## src/rtl/fir_audio_pkg.sv

```systemverilog
// Shared FIR audio types and output formatting.
// Rounds, scales and clamps accumulator results to PCM.
package fir_audio_pkg;

  localparam int ACC_W = 39;
  localparam int OUT_W = 16;

  typedef logic signed [ACC_W-1:0] acc_t;
  typedef logic signed [OUT_W-1:0] pcm_t;

  typedef struct packed {
    logic sat;
    pcm_t pcm;
  } fmt_t;

  localparam logic [ACC_W:0] RND_ONE = {{ACC_W{1'b0}}, 1'b1};

  // Round half up, arithmetic shift, clamp to PCM range.
  function automatic fmt_t sat_round(
    input acc_t        acc,
    input int unsigned shift
  );
    logic signed [ACC_W:0] ext;
    logic signed [ACC_W:0] rnd;
    logic signed [ACC_W:0] shd;
    logic signed [ACC_W:0] pmax;
    logic signed [ACC_W:0] pmin;
    fmt_t                  r;
    pmax = (ACC_W+1)'(2**(OUT_W-1) - 1);
    pmin = ~pmax;
    rnd  = (shift == 0) ? '0 : RND_ONE << (shift - 1);
    ext  = {acc[ACC_W-1], acc} + rnd;
    shd  = ext >>> shift;
    r.sat = 1'b0;
    r.pcm = shd[OUT_W-1:0];
    if (shd > pmax) begin
      r.sat = 1'b1;
      r.pcm = pmax[OUT_W-1:0];
    end else if (shd < pmin) begin
      r.sat = 1'b1;
      r.pcm = pmin[OUT_W-1:0];
    end
    return r;
  endfunction

endpackage

```

## src/rtl/i2s_tx_serializer.sv

```systemverilog
// I2S master transmitter: SCK divider, framing,
// WS/SD generation and per-frame word capture.
module i2s_tx_serializer
  import fir_audio_pkg::*;
#(
  parameter int SCK_HALF = 4,
  parameter bit MONO_DUP = 1'b1
) (
  input  logic i_clk,
  input  logic i_reset,
  input  pcm_t i_pcm,
  input  logic i_fresh,
  output logic o_cap,
  output logic o_underrun,
  output logic o_sck,
  output logic o_ws,
  output logic o_sd
);

  localparam int FRAME = 2 * OUT_W;
  localparam int BW    = $clog2(FRAME);
  localparam int IW    = $clog2(OUT_W);
  localparam int DW    = (SCK_HALF > 1) ? $clog2(SCK_HALF) : 1;

  localparam logic [DW-1:0] DIV_END = DW'(SCK_HALF - 1);
  localparam logic [BW-1:0] BIT_END = BW'(FRAME - 1);
  localparam logic [BW-1:0] SLOT_W  = BW'(OUT_W);

  logic [DW-1:0] r_div;
  logic          r_sck;
  logic [BW-1:0] r_bit;
  logic          r_ws;
  logic          r_sd;
  logic          r_und;
  pcm_t          r_frame_l;
  pcm_t          r_frame_r;

  logic          w_tick;
  logic          w_fall;
  logic          w_cap;
  logic [BW-1:0] w_bit_nxt;
  logic          w_ws_nxt;
  logic          w_first;
  logic          w_left;
  logic [IW-1:0] w_idx;
  logic          w_sd_nxt;

  assign w_tick = (r_div == DIV_END);
  assign w_fall = w_tick & r_sck;
  assign w_cap  = w_fall & w_first;

  // Next bit position and the data bit it drives.
  always_comb begin
    w_bit_nxt = (r_bit == BIT_END) ? '0 : r_bit + 1'b1;
    w_ws_nxt  = (w_bit_nxt >= SLOT_W);
    w_first   = (w_bit_nxt == '0);
    w_left    = !w_first && (w_bit_nxt <= SLOT_W);
    w_idx     = '0;
    w_sd_nxt  = 1'b0;
    unique case (1'b1)
      w_first: begin
        w_sd_nxt = r_frame_r[0];
      end
      w_left: begin
        w_idx    = IW'(OUT_W - 32'(w_bit_nxt));
        w_sd_nxt = r_frame_l[w_idx];
      end
      default: begin
        w_idx    = IW'(FRAME - 32'(w_bit_nxt));
        w_sd_nxt = r_frame_r[w_idx];
      end
    endcase
  end

  // Divider, framing, fall-aligned WS/SD and capture.
  always_ff @(posedge i_clk or negedge i_reset) begin
    if (!i_reset) begin
      r_div     <= '0;
      r_sck     <= 1'b0;
      r_bit     <= '0;
      r_ws      <= 1'b0;
      r_sd      <= 1'b0;
      r_und     <= 1'b0;
      r_frame_l <= '0;
      r_frame_r <= '0;
    end else begin
      r_div <= w_tick ? '0 : r_div + 1'b1;
      if (w_tick) begin
        r_sck <= ~r_sck;
      end
      if (w_fall) begin
        r_bit <= w_bit_nxt;
        r_ws  <= w_ws_nxt;
        r_sd  <= w_sd_nxt;
      end
      if (w_cap) begin
        r_frame_l <= i_pcm;
        r_frame_r <= MONO_DUP ? i_pcm : '0;
      end
      r_und <= w_cap & ~i_fresh;
    end
  end

  assign o_cap      = w_cap;
  assign o_underrun = r_und;
  assign o_sck      = r_sck;
  assign o_ws       = r_ws;
  assign o_sd       = r_sd;

endmodule

```

## src/rtl/fir_i2s_output.sv

```systemverilog
// FIR output stage: format accumulator to PCM,
// buffer one word and stream it as I2S master.
module fir_i2s_output
  import fir_audio_pkg::*;
#(
  parameter int ACC_W    = 39,
  parameter int OUT_W    = 16,
  parameter int SHIFT    = 15,
  parameter int SCK_HALF = 4,
  parameter bit MONO_DUP = 1'b1
) (
  input  logic                    i_clk,
  input  logic                    i_reset,
  input  logic signed [ACC_W-1:0] i_result,
  input  logic                    i_valid,
  input  logic                    i_sat_clr,
  output logic                    o_sck,
  output logic                    o_ws,
  output logic                    o_sd,
  output logic                    o_sat,
  output logic                    o_underrun,
  output logic                    o_overrun
);

  logic signed [OUT_W-1:0] r_pending;
  logic                    r_fresh;
  logic                    r_sat;
  logic                    r_ovr;

  fmt_t w_fmt;
  logic w_cap;

  assign w_fmt = sat_round(i_result, SHIFT);

  // Pending word and its fresh flag; new data beats capture.
  always_ff @(posedge i_clk or negedge i_reset) begin
    if (!i_reset) begin
      r_pending <= '0;
      r_fresh   <= 1'b0;
    end else if (i_valid) begin
      r_pending <= w_fmt.pcm;
      r_fresh   <= 1'b1;
    end else if (w_cap) begin
      r_fresh   <= 1'b0;
    end
  end

  // Overrun when an unused fresh word is overwritten.
  always_ff @(posedge i_clk or negedge i_reset) begin
    if (!i_reset) begin
      r_ovr <= 1'b0;
    end else begin
      r_ovr <= i_valid & r_fresh & ~w_cap;
    end
  end

  // Sticky saturation; a new saturation beats the clear.
  always_ff @(posedge i_clk or negedge i_reset) begin
    if (!i_reset) begin
      r_sat <= 1'b0;
    end else if (i_valid && w_fmt.sat) begin
      r_sat <= 1'b1;
    end else if (i_sat_clr) begin
      r_sat <= 1'b0;
    end
  end

  i2s_tx_serializer #(
    .SCK_HALF (SCK_HALF),
    .MONO_DUP (MONO_DUP)
  ) u_ser (
    .i_clk      (i_clk),
    .i_reset    (i_reset),
    .i_pcm      (r_pending),
    .i_fresh    (r_fresh),
    .o_cap      (w_cap),
    .o_underrun (o_underrun),
    .o_sck      (o_sck),
    .o_ws       (o_ws),
    .o_sd       (o_sd)
  );

  assign o_sat     = r_sat;
  assign o_overrun = r_ovr;

endmodule

```

## config.mk

```make
export PLATFORM = ihp-sg13g2
export DESIGN_NAME = fir_i2s_output
export DESIGN_NICKNAME = d
export VERILOG_FILES = /design/src/rtl/fir_audio_pkg.sv /design/src/rtl/i2s_tx_serializer.sv /design/src/rtl/fir_i2s_output.sv
export SDC_FILE = /design/constraint.sdc
export NUM_CORES = 1
export LEC_CHECK = 0
export ABC_CLOCK_PERIOD_IN_PS = 1100
export BUFFER_PORTS_ARGS = -buffer_cell sg13g2_buf_2
export CORE_UTILIZATION = 50
export DETAILED_ROUTE_END_ITERATION = 8
export PLACE_DENSITY = 0.78
export SLEW_MARGIN = 20
export SYNTH_ARGS = -nofsm -noshare
export SYNTH_HDL_FRONTEND = slang
export SYNTH_SLANG_ARGS = --single-unit
export TNS_END_PERCENT = 5
```

## constraint.sdc

```tcl
create_clock -name i_clk -period 1.1 [get_ports i_clk]
set_clock_uncertainty 0.1 [all_clocks]
set_input_delay 0.165 -clock i_clk [delete_from_list [all_inputs] [get_ports i_clk]]
set_output_delay 0.165 -clock i_clk [all_outputs]
set_load 0.02 [all_outputs]
```

# Yosys cells after proc, flatten, opt, wreduce, memory -nomap -nowiden
# Index checks and enable logic that the tools add are counted.
[totals]
in_bits = 43
regBits = 46
word_cells = 51
out_inout_bits = 6
[classes]
bitwise_logic = 8
reduce_logical = 6
n_mux = 13
n_addsub = 5
n_eq_ne = 2
order_cmp = 6
[op_table]
columns = ["op", "count"]
rows = [
  ["adder 39 x 16 -> 40 bit (second input constant)", 1],
  ["two-way mux 17 bit", 2],
  ["greater-than comparator 25 x 16 -> 1 bit (second input constant)", 1],
  ["< comparator 25 x 16 -> 1 bit (second input constant)", 1],
  ["< comparator 4 x 5 -> 1 bit (second input constant)", 2],
  ["binary-select mux 1 bit (select 4 bit)", 2],
  ["subtractor 1 x 4 -> 4 bit (first input constant)", 2],
  ["two-way mux 1 bit", 6],
  ["adder 5 x 1 -> 5 bit (second input constant)", 1],
  ["AND 1 bit", 5],
  ["== test 5 bit (second input constant)", 1],
  [">= comparator 5 bit (second input constant)", 1],
  ["less-or-equal comparator 5 bit (second input constant)", 1],
  ["logical NOT 5 bit", 1],
  ["two-way mux 5 bit", 1],
  ["nonzero test 2 bit", 2],
  ["inverter 1 bit", 3],
  ["adder 2 x 1 -> 2 bit (second input constant)", 1],
  ["== test 2 bit (second input constant)", 1],
  ["logical AND 1 bit", 2],
  ["two-way mux 2 bit", 1],
  ["case mux 1 bit (2 select lines)", 1],
  ["logical NOT 1 bit", 1],
]

# Logic depth before layout (Yosys ltp)
# Gate-level depths: netlist of the first run.
[logic_depth]
depth_word = 6
mapped_depth = 7
depth_no_buf = 5

# Hierarchy
# A second synthesis of the first run with hierarchy kept.
[hier_totals]
hier_cells = 218
area_unflattened_um2 = 4236.6
[modules_own_cells]
columns = ["module", "cells_each", "area_each_um2", "instances", "seq_area_each_um2"]
rows = [
  ["fir_i2s_output", 133, 2146.4, 1, 930.8],
  ["i2s_tx_serializer", 85, 2090.2, 1, 1273.7],
]

# Worst setup path before layout of the first run
# OpenSTA, ideal clock, no wires.
[synth_path]
path_type = "flip-flop to flip-flop"
from = "reg u_ser.r_sck (netlist: u_ser.o_sck)"
to = "reg u_ser.r_frame_l[0]"
stages_incl_launch_ff = 7
slack_ps = -153
n_path_buf = 2
period_less_slack_ps = 1253
t_required_ps = 882
t_arrival_ps = 1035
setup_ps = 118
path_cell_list = "dfrbpq_1 -> and3_1 -> buf_2 -> and4_1 -> nand3_1 -> buf_4 -> mux2_1"
[synth_between]
elab_chain_cells = 2
[synth_lines]
columns = ["item", "line", "text"]
rows = [
  ["from (decl)", "i2s_tx_serializer.sv:30", "logic r_sck;"],
  ["from (signal assigned)", "i2s_tx_serializer.sv:89", "r_sck <= ~r_sck;"],
  ["AND 1 bit", "i2s_tx_serializer.sv:49", "assign w_fall = w_tick & r_sck;"],
  ["AND 1 bit", "i2s_tx_serializer.sv:50", "assign w_cap = w_fall & w_first;"],
  ["to (signal assigned)", "i2s_tx_serializer.sv:97", "r_frame_l <= i_pcm;"],
  ["to (decl)", "i2s_tx_serializer.sv:35", "pcm_t r_frame_l;"],
]
# Every way passes these cells.
# A chain may end at the register's enable or synchronous reset.

# Worst setup path after layout of the first run
# Same ends and word-level chain as after synthesis.

==> reports/qor.yml, run 1 <==
outcome:
  status: "completed"
clocking:
  cts_buffers: 9
  cts_tree: "done"
  clockRootBuffer: "buf_4"
  clk_transition_reported_paths_ps: 40
  htreeDepth: 3
  clockBufferDepth: 2
  cts_sinks: 45
  clk_latency_ps: 220
floorplanning:
  rows: 24
  core-area_um2: 8361
  start_util: 0.5124
  ios: 49
  fp.dieW_um: 127.6
  dieArea_um2: 16270
  die_h_um: 127.6
  tap_cells: 0
place:
  placedCellCount: 311
  port-buffer-count: 34
  gp_congestion: 0.5130
  hpwlAfterDp_um: 5400
route:
  wl_per_cell_um: 20.01
  viasPerCell: 5.647
  dr.pass1.iters: 4
  drt-total-wl_um: 6624
  final_antenna_net_count: 0
  drc: 0
  vias: 1869
  drtIter0Drc: 65
timing:
  layout_worst_path_cycle_share: 0.9981
  slew_headroom: 0.8526
  rsz0062_at_grt: "true"
  drv_fanout: 0
  hold_slack_ps: 31.16
  period_minus_slack_ps: 1098
  hold_viol_final: 0
  finalSetupViolCount: 0
  fmax_mhz: 910.8
  report.final.slew_viol_count: 0
  tightestPinTransition_ps: 369.5
pwr:
  seq_power_share: 0.710
  power_switching_w: 0.0004793
  p_per_area_nw_per_um2: 607.5
  pwr-share-comb: 0.074
  p_sw_frac: 0.1505
  peakVddDrop_v: 0.004584
  p_clk_frac: 0.216
  p_int_w: 0.002706
  p_total_w: 0.003186
  leakage_nw: 224.3
hold_path:
  hp-class: "input pin to flip-flop"
global_routing:
  gr-usage-all-layers: 0.06033
  grt_pass1_vias: 1970
  grt_max_degree: 9
  antenna_found_initial: 0
  gr-total-overflow: 0
  grt_pass1_wl_um: 11010
worst_setup_path:
  crit_path_end_kind: "flip-flop"
  critPathKind: "flip-flop to flip-flop"
  startpoint_type: "flip-flop"
  path_max_fanout: 8
  max_stage_delay_ps: 190
  cp_data_required_time_ps: 1100
  crit_path_top_delay_cell: "dfrbpq_2"
  path_cells: "and3_1 -> and4_1 -> nand3_1 -> buf_4 -> buf_8 -> mux2_1"
  crit_arrival_ps: 1100
yosys:
  synthesis.instances: 226
  synth_top_cell_by_area: "dfrbpq_1"
  ys_warn_count: 1
  synth_nets: 269
  syn-mean-instance-area_um2: 18.95
  netlist_area_um2: 4284
  synth_area_leaders: "dfrbpq_1 (51%), mux2_1 (7.2%), nand3_1 (4.2%)"
  synthTopCellsByCount: "dfrbpq_1 (45), nand3_1 (20), mux2_1 (17)"
  ys_seq_elements: 45
  synth.top_cell.area_share: 0.5146
  synth-main-ff-cell: "dfrbpq_1"
  ys_types: 29
  ys_seq_area_frac: 0.5146
  synth_most_common_cell: "dfrbpq_1"
finish:
  drive_above_1_share: 0.1843
  finalNonFillerCells: 331
  areaGrowthSynthToFinish_pct: 22.41
  nNetsFinal: 369
  antennaDiodeCount: 0
  postLayoutCoreUtil: 0.6272
run:
  drv_cap: 0
==> path summary, 6_finish.rpt <==
check,slack (ps),startpoint,to,cells after the start
min in group asynchronous,70,i_reset,r_pending[6]$_DFFE_PN0P_,1
setup / recovery,2,u_ser.o_sck$_DFFE_PN0P_,u_ser.r_frame_l[0]$_DFFE_PN0P_,6
setup reg to reg,2,u_ser.o_sck$_DFFE_PN0P_,u_ser.r_frame_l[0]$_DFFE_PN0P_,6
hold / removal,30,i_result[38],r_pending[15]$_DFFE_PN0P_,3
hold reg to reg,160,r_fresh$_DFFE_PN0P_,u_ser.o_underrun$_DFF_PN0_,1
max in group asynchronous,550,i_reset,u_ser.r_frame_l[12]$_DFFE_PN0P_,3
==> area by class of cell <==
type	instances	area [um^2]
clock buffers	13	159.7
clock inverters	3	16.33
fillers	432	3117
inverters	7	38.10
multi-input cells	162	1936
flip-flops and latches	45	2206
repair buffers	101	887.2
==> per-stage QoR <==
stage	cell area (um^2)	setup slack (ps)	setup TNS [ps]
2_1_floorplan	4295	-95.13	-1773
3_3_place_gp	5026	-163.8	-2062
3_5_place_dp	5026	-184.7	-2477
4_1_cts	5224	-9.539	-42.34
5_1_grt	5244	-63.42	-918.2
6_report	5244	2.064	0
==> power by group through the flow <==
stage	registers, W	logic, W	clock network (W)
after floorplan	0.00229	0.000104	0
after CTS	0.00226	0.000237	0.000708
after global placement	0.00229	0.000232	0
after global routing	0.00226	0.000264	0.000762
after detailed placement	0.00229	0.000236	0
final	0.00226	0.000236	0.000688
==> critical path: cells and delay by family (launching register included) <==
kind	cells	cell delay, ps
buffers and inverters	2	200
flip-flops	1	190
multiplexers	1	130
AND/OR/NAND/NOR	3	360
==> state kept, by name (all words and copies together), names as in the netlist <==
name              count
u_ser.r_frame_l      16
r_fresh               1
u_ser.o_sck           1
u_ser.o_sd            1
u_ser.r_div           2
r_pending            16
o_sat                 1
u_ser.r_bit           4
u_ser.o_ws            1
o_overrun             1
u_ser.o_underrun      1
==> logic make-up (layout without fill, tap and decap cells) <==
kind of cell	Yosys count	count (layout)	synth area share
mux	21	21	0.1076
flops	45	45	0.5146
simple gates	100	100	0.2245
xor+xnor	19	19	0.06438
compound gates	22	22	0.05294
buf+inv	19	124	0.03600
==> cell usage in the layout (no fill, tap or decap), drive strengths merged, types with 6 or more instances in the layout <==
master,n
o21ai,7
inv,10
nand2,12
nor2,14
nand4,8
mux2,17
nand2b,12
a21oi,9
and2,6
buf,114
nand3,20
nand3b,9
xor2,8
dfrbpq,45
xnor2,11
==> layer usage <==
| layer | track usage | share of wire | wire, um |
|---|---|---|---|
| Metal2 | 0.1549 | 0.55 | 3627 |
| Metal3 | 0.09211 | 0.44 | 2891 |
| Metal4 | 0.002061 | 0.016 | 105 |
| Metal5 | 0 | 0 | 0 |
==> timing repair <==
item                       4_1_cts  5_1_grt
resized for setup                0        2
setup buffers                    3        1
pin swaps                        1        4
hold buffers                     0        0
hold endpoints to repair         0        0
setup endpoints to repair       14       27
Power figures use the tool's default switching activity.
==> run 2: changes to the inputs <==
PLACE_DENSITY = unset   (was 0.78)
PLACE_DENSITY_LB_ADDON = 0.2   (was unset)
==> reports/qor.yml, run 2 (synthesis results as in run 1) <==
route:
  wl_per_cell_um: 19.82  # -0.95%
  dr.pass1.iters: 4  # unchanged
  vias: 1918  # +2.6%
  drc: 0  # unchanged
  viasPerCell: 5.576  # -1.3%
  drt-total-wl_um: 6819  # +2.9%
  final_antenna_net_count: 0  # unchanged
  drtIter0Drc: 82  # +26%
finish:
  final_common_cell: "buf_1"
  areaGrowthSynthToFinish_pct: 25.41
  antennaDiodeCount: 0  # unchanged
  top_regs: "r_pending (16), u_ser.r_frame_l (16), u_ser.r_bit (4)"
  drive_above_1_share: 0.1860  # +0.001756
  layout_common_cells: "buf_1 (68), dfrbpq_1 (44), buf_2 (42)"
  nNetsFinal: 382  # +3.5%
worst_setup_path:
  crit_path_end_kind: "flip-flop"
  cp_data_required_time_ps: 1110  # about the same
  path_max_fanout: 8  # unchanged
  critPathKind: "flip-flop to flip-flop"
  crit_arrival_ps: 1120  # +20 ps
  startpoint_type: "flip-flop"
outcome:
  status: "finished with violations"
  violations: "setup timing"
floorplanning:
  rows: 24  # unchanged
  tap_cells: 0  # unchanged
  fp.dieW_um: 127.6  # unchanged
  dieArea_um2: 16270  # unchanged
  start_util: 0.5124  # unchanged
  ios: 49  # unchanged
  core-area_um2: 8361  # unchanged
  die_h_um: 127.6  # unchanged
place:
  gp_congestion: 0.5278  # +2.9%
  hpwlAfterDp_um: 5470  # +1.3%
  port-buffer-count: 34  # unchanged
timing:
  tightestPinTransition_ps: 223.1  # -146.5 ps
  report.final.slew_viol_count: 0  # unchanged
  layout_worst_path_cycle_share: 1.002  # +0.003517
  slew_headroom: 0.9110  # +0.05842
  drv_fanout: 0  # unchanged
  period_minus_slack_ps: 1102  # +3.868 ps
  fmax_mhz: 907.6  # -0.35%
  fin_ws_ps: -1.804  # -3.868 ps
  rsz0062_at_grt: "true"
  hold_viol_final: 0  # unchanged
  setup_tns_ps: -1.804  # -1.804 ps
  finalSetupViolCount: 1  # +1
pwr:
  peakVddDrop_v: 0.005094  # +11%
  leakage_nw: 213.8  # -4.6%
  p_total_w: 0.003206  # +0.63%
  p_per_area_nw_per_um2: 596.7  # -1.8%
clocking:
  clockBufferDepth: 2  # unchanged
  cts_hold_buf: 0  # unchanged
  cts_tree: "done"
  clk_latency_ps: 230  # about the same
  htreeDepth: 3  # unchanged
  cts_sinks: 45  # unchanged
  clockRootBuffer: "buf_4"
  clk_transition_reported_paths_ps: 40  # about the same
  cts_buffers: 9  # unchanged
global_routing:
  grt_max_degree: 9  # unchanged
  gr-usage-all-layers: 0.06193  # +0.001594
  antenna_found_initial: 0  # unchanged
  grt_pass1_vias: 1998  # +1.4%
  grt_pass1_wl_um: 11210  # +1.8%
  gr-total-overflow: 0  # unchanged
run:
  drv_cap: 0  # unchanged
hold_path:
  hp-class: "input pin to flip-flop"
[run 2: changes by cell type in the layout (fill, tap and decap cells not counted), sizes merged]
cell,previous run,this run
buf,114,127
[run 2: timing repair]
| action | CTS | global route |
|---|---|---|
| pin swaps | 1 | 1 |
| setup buffers | 2 | 4 |
| resized for setup | 2 | 4 |
| setup endpoints to repair | 14 | 24 |
[run 2: per-stage QoR]
step                instance area [um^2]  setup slack (ps)  hold WS [ps]  std cells    util
finish                              5372            -1.804         39.45        344  0.6426
CTS                                 5320            -11.25         25.51        340  0.6363
floorplan                           4295            -95.13         142.4        226       -
global route                        5372            -68.73         28.46        344  0.6426
detailed placement                  5106            -183.5         154.8        322  0.6107
global placement                    5106            -171.4         149.4        322  0.6107
[run 2: area by class of cell]
cell class	instances	area, um^2
timing repair buffer	114	1016
multi-input combinational	162	1936
inverter	7	38.10
sequential	45	2206
clock inverter	3	16.33
fill	448	2988
clock buffer	13	159.7
[run 2: power by group]
group | internal [W] | switching (W)
registers | 0.00224 | 0.0000196
clock network | 0.000349 | 0.000349
logic | 0.000120 | 0.000125
total | 0.00271 | 0.000494
[run 2: worst max-delay path, stage by stage, from the launching register on]
cell and delay, ps:
dfrbpq_2 190, and3_1 120, and4_1 170, nand3_1 80, buf_4 110, buf_8 90
mux2_1 130
[run 2: worst paths after layout]
path | start | to | slack, ps | cells after the start
hold reg to reg | r_fresh$_DFFE_PN0P_ | u_ser.o_underrun$_DFF_PN0_ | 170 | 1
min in group asynchronous | i_reset | o_sat$_DFFE_PN0P_ | 80 | 1
setup / recovery | u_ser.o_sck$_DFFE_PN0P_ | u_ser.r_frame_l[6]$_DFFE_PN0P_ | -2 | 6
hold / removal | i_result[38] | r_pending[15]$_DFFE_PN0P_ | 40 | 3
setup reg to reg | u_ser.o_sck$_DFFE_PN0P_ | u_ser.r_frame_l[6]$_DFFE_PN0P_ | -2 | 6
max in group asynchronous | i_reset | r_fresh$_DFFE_PN0P_ | 540 | 2
[run 2: per-layer routing]
layer | global-route usage | routed length (um) | vias to the layer above
Metal1 | - | - | 1073
Metal2 | 0.1620 | 3849 | 829
Metal3 | 0.09389 | 2924 | 16
Metal4 | 0 | 44 | 0
Metal5 | 0 | 0 | -
==> run 3: changes to the inputs <==
PLACE_DENSITY_LB_ADDON = 0.05   (was 0.2)
==> reports/qor.yml, run 3 (synthesis results as in run 1) <==
finish:
  finalNonFillerCells: 341  # -0.87%
  top_regs: "r_pending (16), u_ser.r_frame_l (16), u_ser.r_bit (4)"
  nNetsFinal: 379  # -0.79%
  drive_above_1_share: 0.1789  # -0.007161
  n_fill_cell: 444  # -0.89%
  antennaDiodeCount: 0  # unchanged
  layout_common_cells: "buf_1 (69), dfrbpq_1 (44), buf_2 (40)"
  areaGrowthSynthToFinish_pct: 24.40
  fin_area_um2: 5329  # -0.81%
  final_common_cell: "buf_1"
timing:
  layout_worst_path_cycle_share: 0.9960  # -0.005606
  report.final.slew_viol_count: 0  # unchanged
  rsz0062_at_grt: "true"
  tightestPinTransition_ps: 219.4  # -3.615 ps
  period_minus_slack_ps: 1096  # -6.166 ps
  fmax_mhz: 912.7  # +0.56%
  hold_viol_final: 0  # unchanged
  drv_fanout: 0  # unchanged
  slew_headroom: 0.9125  # +0.001442
  finalSetupViolCount: 0  # -1
route:
  vias: 1888  # -1.6%
  viasPerCell: 5.537  # -0.70%
  wl_per_cell_um: 20.70  # +4.4%
  drtIter0Drc: 102  # +24%
  drc: 0  # unchanged
  final_antenna_net_count: 0  # unchanged
  drt-total-wl_um: 7057  # +3.5%
  dr.pass1.iters: 4  # unchanged
clocking:
  clk_transition_reported_paths_ps: 50  # about the same
  cts_sinks: 45  # unchanged
  clk_latency_ps: 230  # about the same
  cts_tree: "done"
  clockRootBuffer: "buf_4"
  clockBufferDepth: 2  # unchanged
  cts_hold_buf: 0  # unchanged
  cts_buffers: 9  # unchanged
  htreeDepth: 3  # unchanged
pwr:
  p_sw_frac: 0.1538  # -0.0001927
  peakVddDrop_v: 0.005595  # +9.8%
  seq_power_share: 0.707  # about the same
  leakage_nw: 216.1  # +1.1%
  p_per_area_nw_per_um2: 600.2  # +0.58%
  power_switching_w: 0.0004919  # -0.36%
  p_int_w: 0.002706  # -0.21%
  p_clk_frac: 0.217  # about the same
  pwr-share-comb: 0.075  # -0.002
  p_total_w: 0.003198  # -0.23%
run:
  drv_cap: 0  # unchanged
place:
  placed_area_um2: 5073  # -0.64%
  placedCellCount: 320  # -0.62%
  port-buffer-count: 34  # unchanged
  hpwlAfterDp_um: 5720  # +4.6%
  gp_congestion: 0.5522  # +4.6%
worst_setup_path:
  crit_path_end_kind: "flip-flop"
  path_max_fanout: 8  # unchanged
  critPathKind: "flip-flop to flip-flop"
  cp_data_required_time_ps: 1110  # about the same
  r2r_setup_slack_ps: 4  # about the same
  startpoint_type: "flip-flop"
  crit_arrival_ps: 1100  # -20 ps
global_routing:
  grt_pass1_vias: 1983  # -0.75%
  gr-total-overflow: 0  # unchanged
  grt_pass1_wl_um: 11460  # +2.2%
  grt_max_degree: 9  # unchanged
  gr-usage-all-layers: 0.06339  # +0.001467
  antenna_found_initial: 0  # unchanged
hold_path:
  hp-class: "input pin to flip-flop"
floorplanning:
  dieArea_um2: 16270  # unchanged
  fp.dieW_um: 127.6  # unchanged
  tap_cells: 0  # unchanged
  ios: 49  # unchanged
  die_h_um: 127.6  # unchanged
  rows: 24  # unchanged
  start_util: 0.5124  # unchanged
  core-area_um2: 8361  # unchanged
outcome:
  status: "completed"
run 3: cell type report:
type                       instances  area [um^2]  area share
inverter                           7        38.10    0.007150
clock inverter                     3        16.33    0.003064
sequential                        45         2206      0.4140
clock buffer                      13        159.7     0.02996
multi-input combinational        162         1947      0.3653
timing repair buffer             111        961.6      0.1805
run 3: routing by layer:
| metal | wire, um | vias to the layer above | track usage | share of wire |
|---|---|---|---|---|
| Metal5 | 0 | - | 0 | 0 |
| Metal3 | 3076 | 12 | 0.1010 | 0.44 |
| Metal2 | 3903 | 814 | 0.1593 | 0.55 |
| Metal4 | 77 | 0 | 0 | 0.011 |
| Metal1 | - | 1062 | - | - |
run 3: worst paths after layout:
check / from / to / cells past startpoint
worst min-delay path: i_result[38] / r_pending[15]$_DFFE_PN0P_ / 3
max in group asynchronous: i_reset / u_ser.r_div[1]$_DFF_PN0_ / 3
worst max register to register: u_ser.o_sck$_DFFE_PN0P_ / u_ser.r_frame_l[11]$_DFFE_PN0P_ / 6
worst max-delay path: u_ser.o_sck$_DFFE_PN0P_ / u_ser.r_frame_l[11]$_DFFE_PN0P_ / 6
worst min register to register: r_fresh$_DFFE_PN0P_ / u_ser.o_underrun$_DFF_PN0_ / 1
min in group asynchronous: i_reset / u_ser.r_frame_l[14]$_DFFE_PN0P_ / 2
run 3: per-stage QoR:
step / setup TNS (ps) / utilization / worst slack (ps) / hold WS, ps
final: 0 / 0.6374 / 4.362 / 37.44
after global routing: -532.1 / 0.6374 / -46.78 / 29.50
after CTS: -50.71 / 0.6339 / -13.50 / 25.83
after detailed placement: -2729 / 0.6068 / -198.2 / 152.9
after global placement: -2458 / 0.6068 / -178.6 / 154.0
after floorplan: -1773 / - / -95.13 / 142.4
run 3: critical path: stages, from the launching register on:
cell	delay [ps]
dfrbpq_2	190
and3_1	130
and4_1	150
nand3_1	80
buf_4	110
buf_8	90
mux2_1	130
run 3: power by group through the flow:
stage	sequential, W	combinational, W	clock, W
detailed placement	0.00229	0.000241	0
CTS	0.00226	0.000242	0.000721
global route	0.00226	0.000268	0.000790
floorplan	0.00229	0.000104	0
global placement	0.00229	0.000237	0
finish	0.00226	0.000240	0.000695
run 3: what timing repair did:
action / 4_1_cts / 5_1_grt
pin swaps: 1 / 3
setup endpoints to repair: 14 / 21
setup buffers: 4 / 1
gates resized for setup: 1 / 2
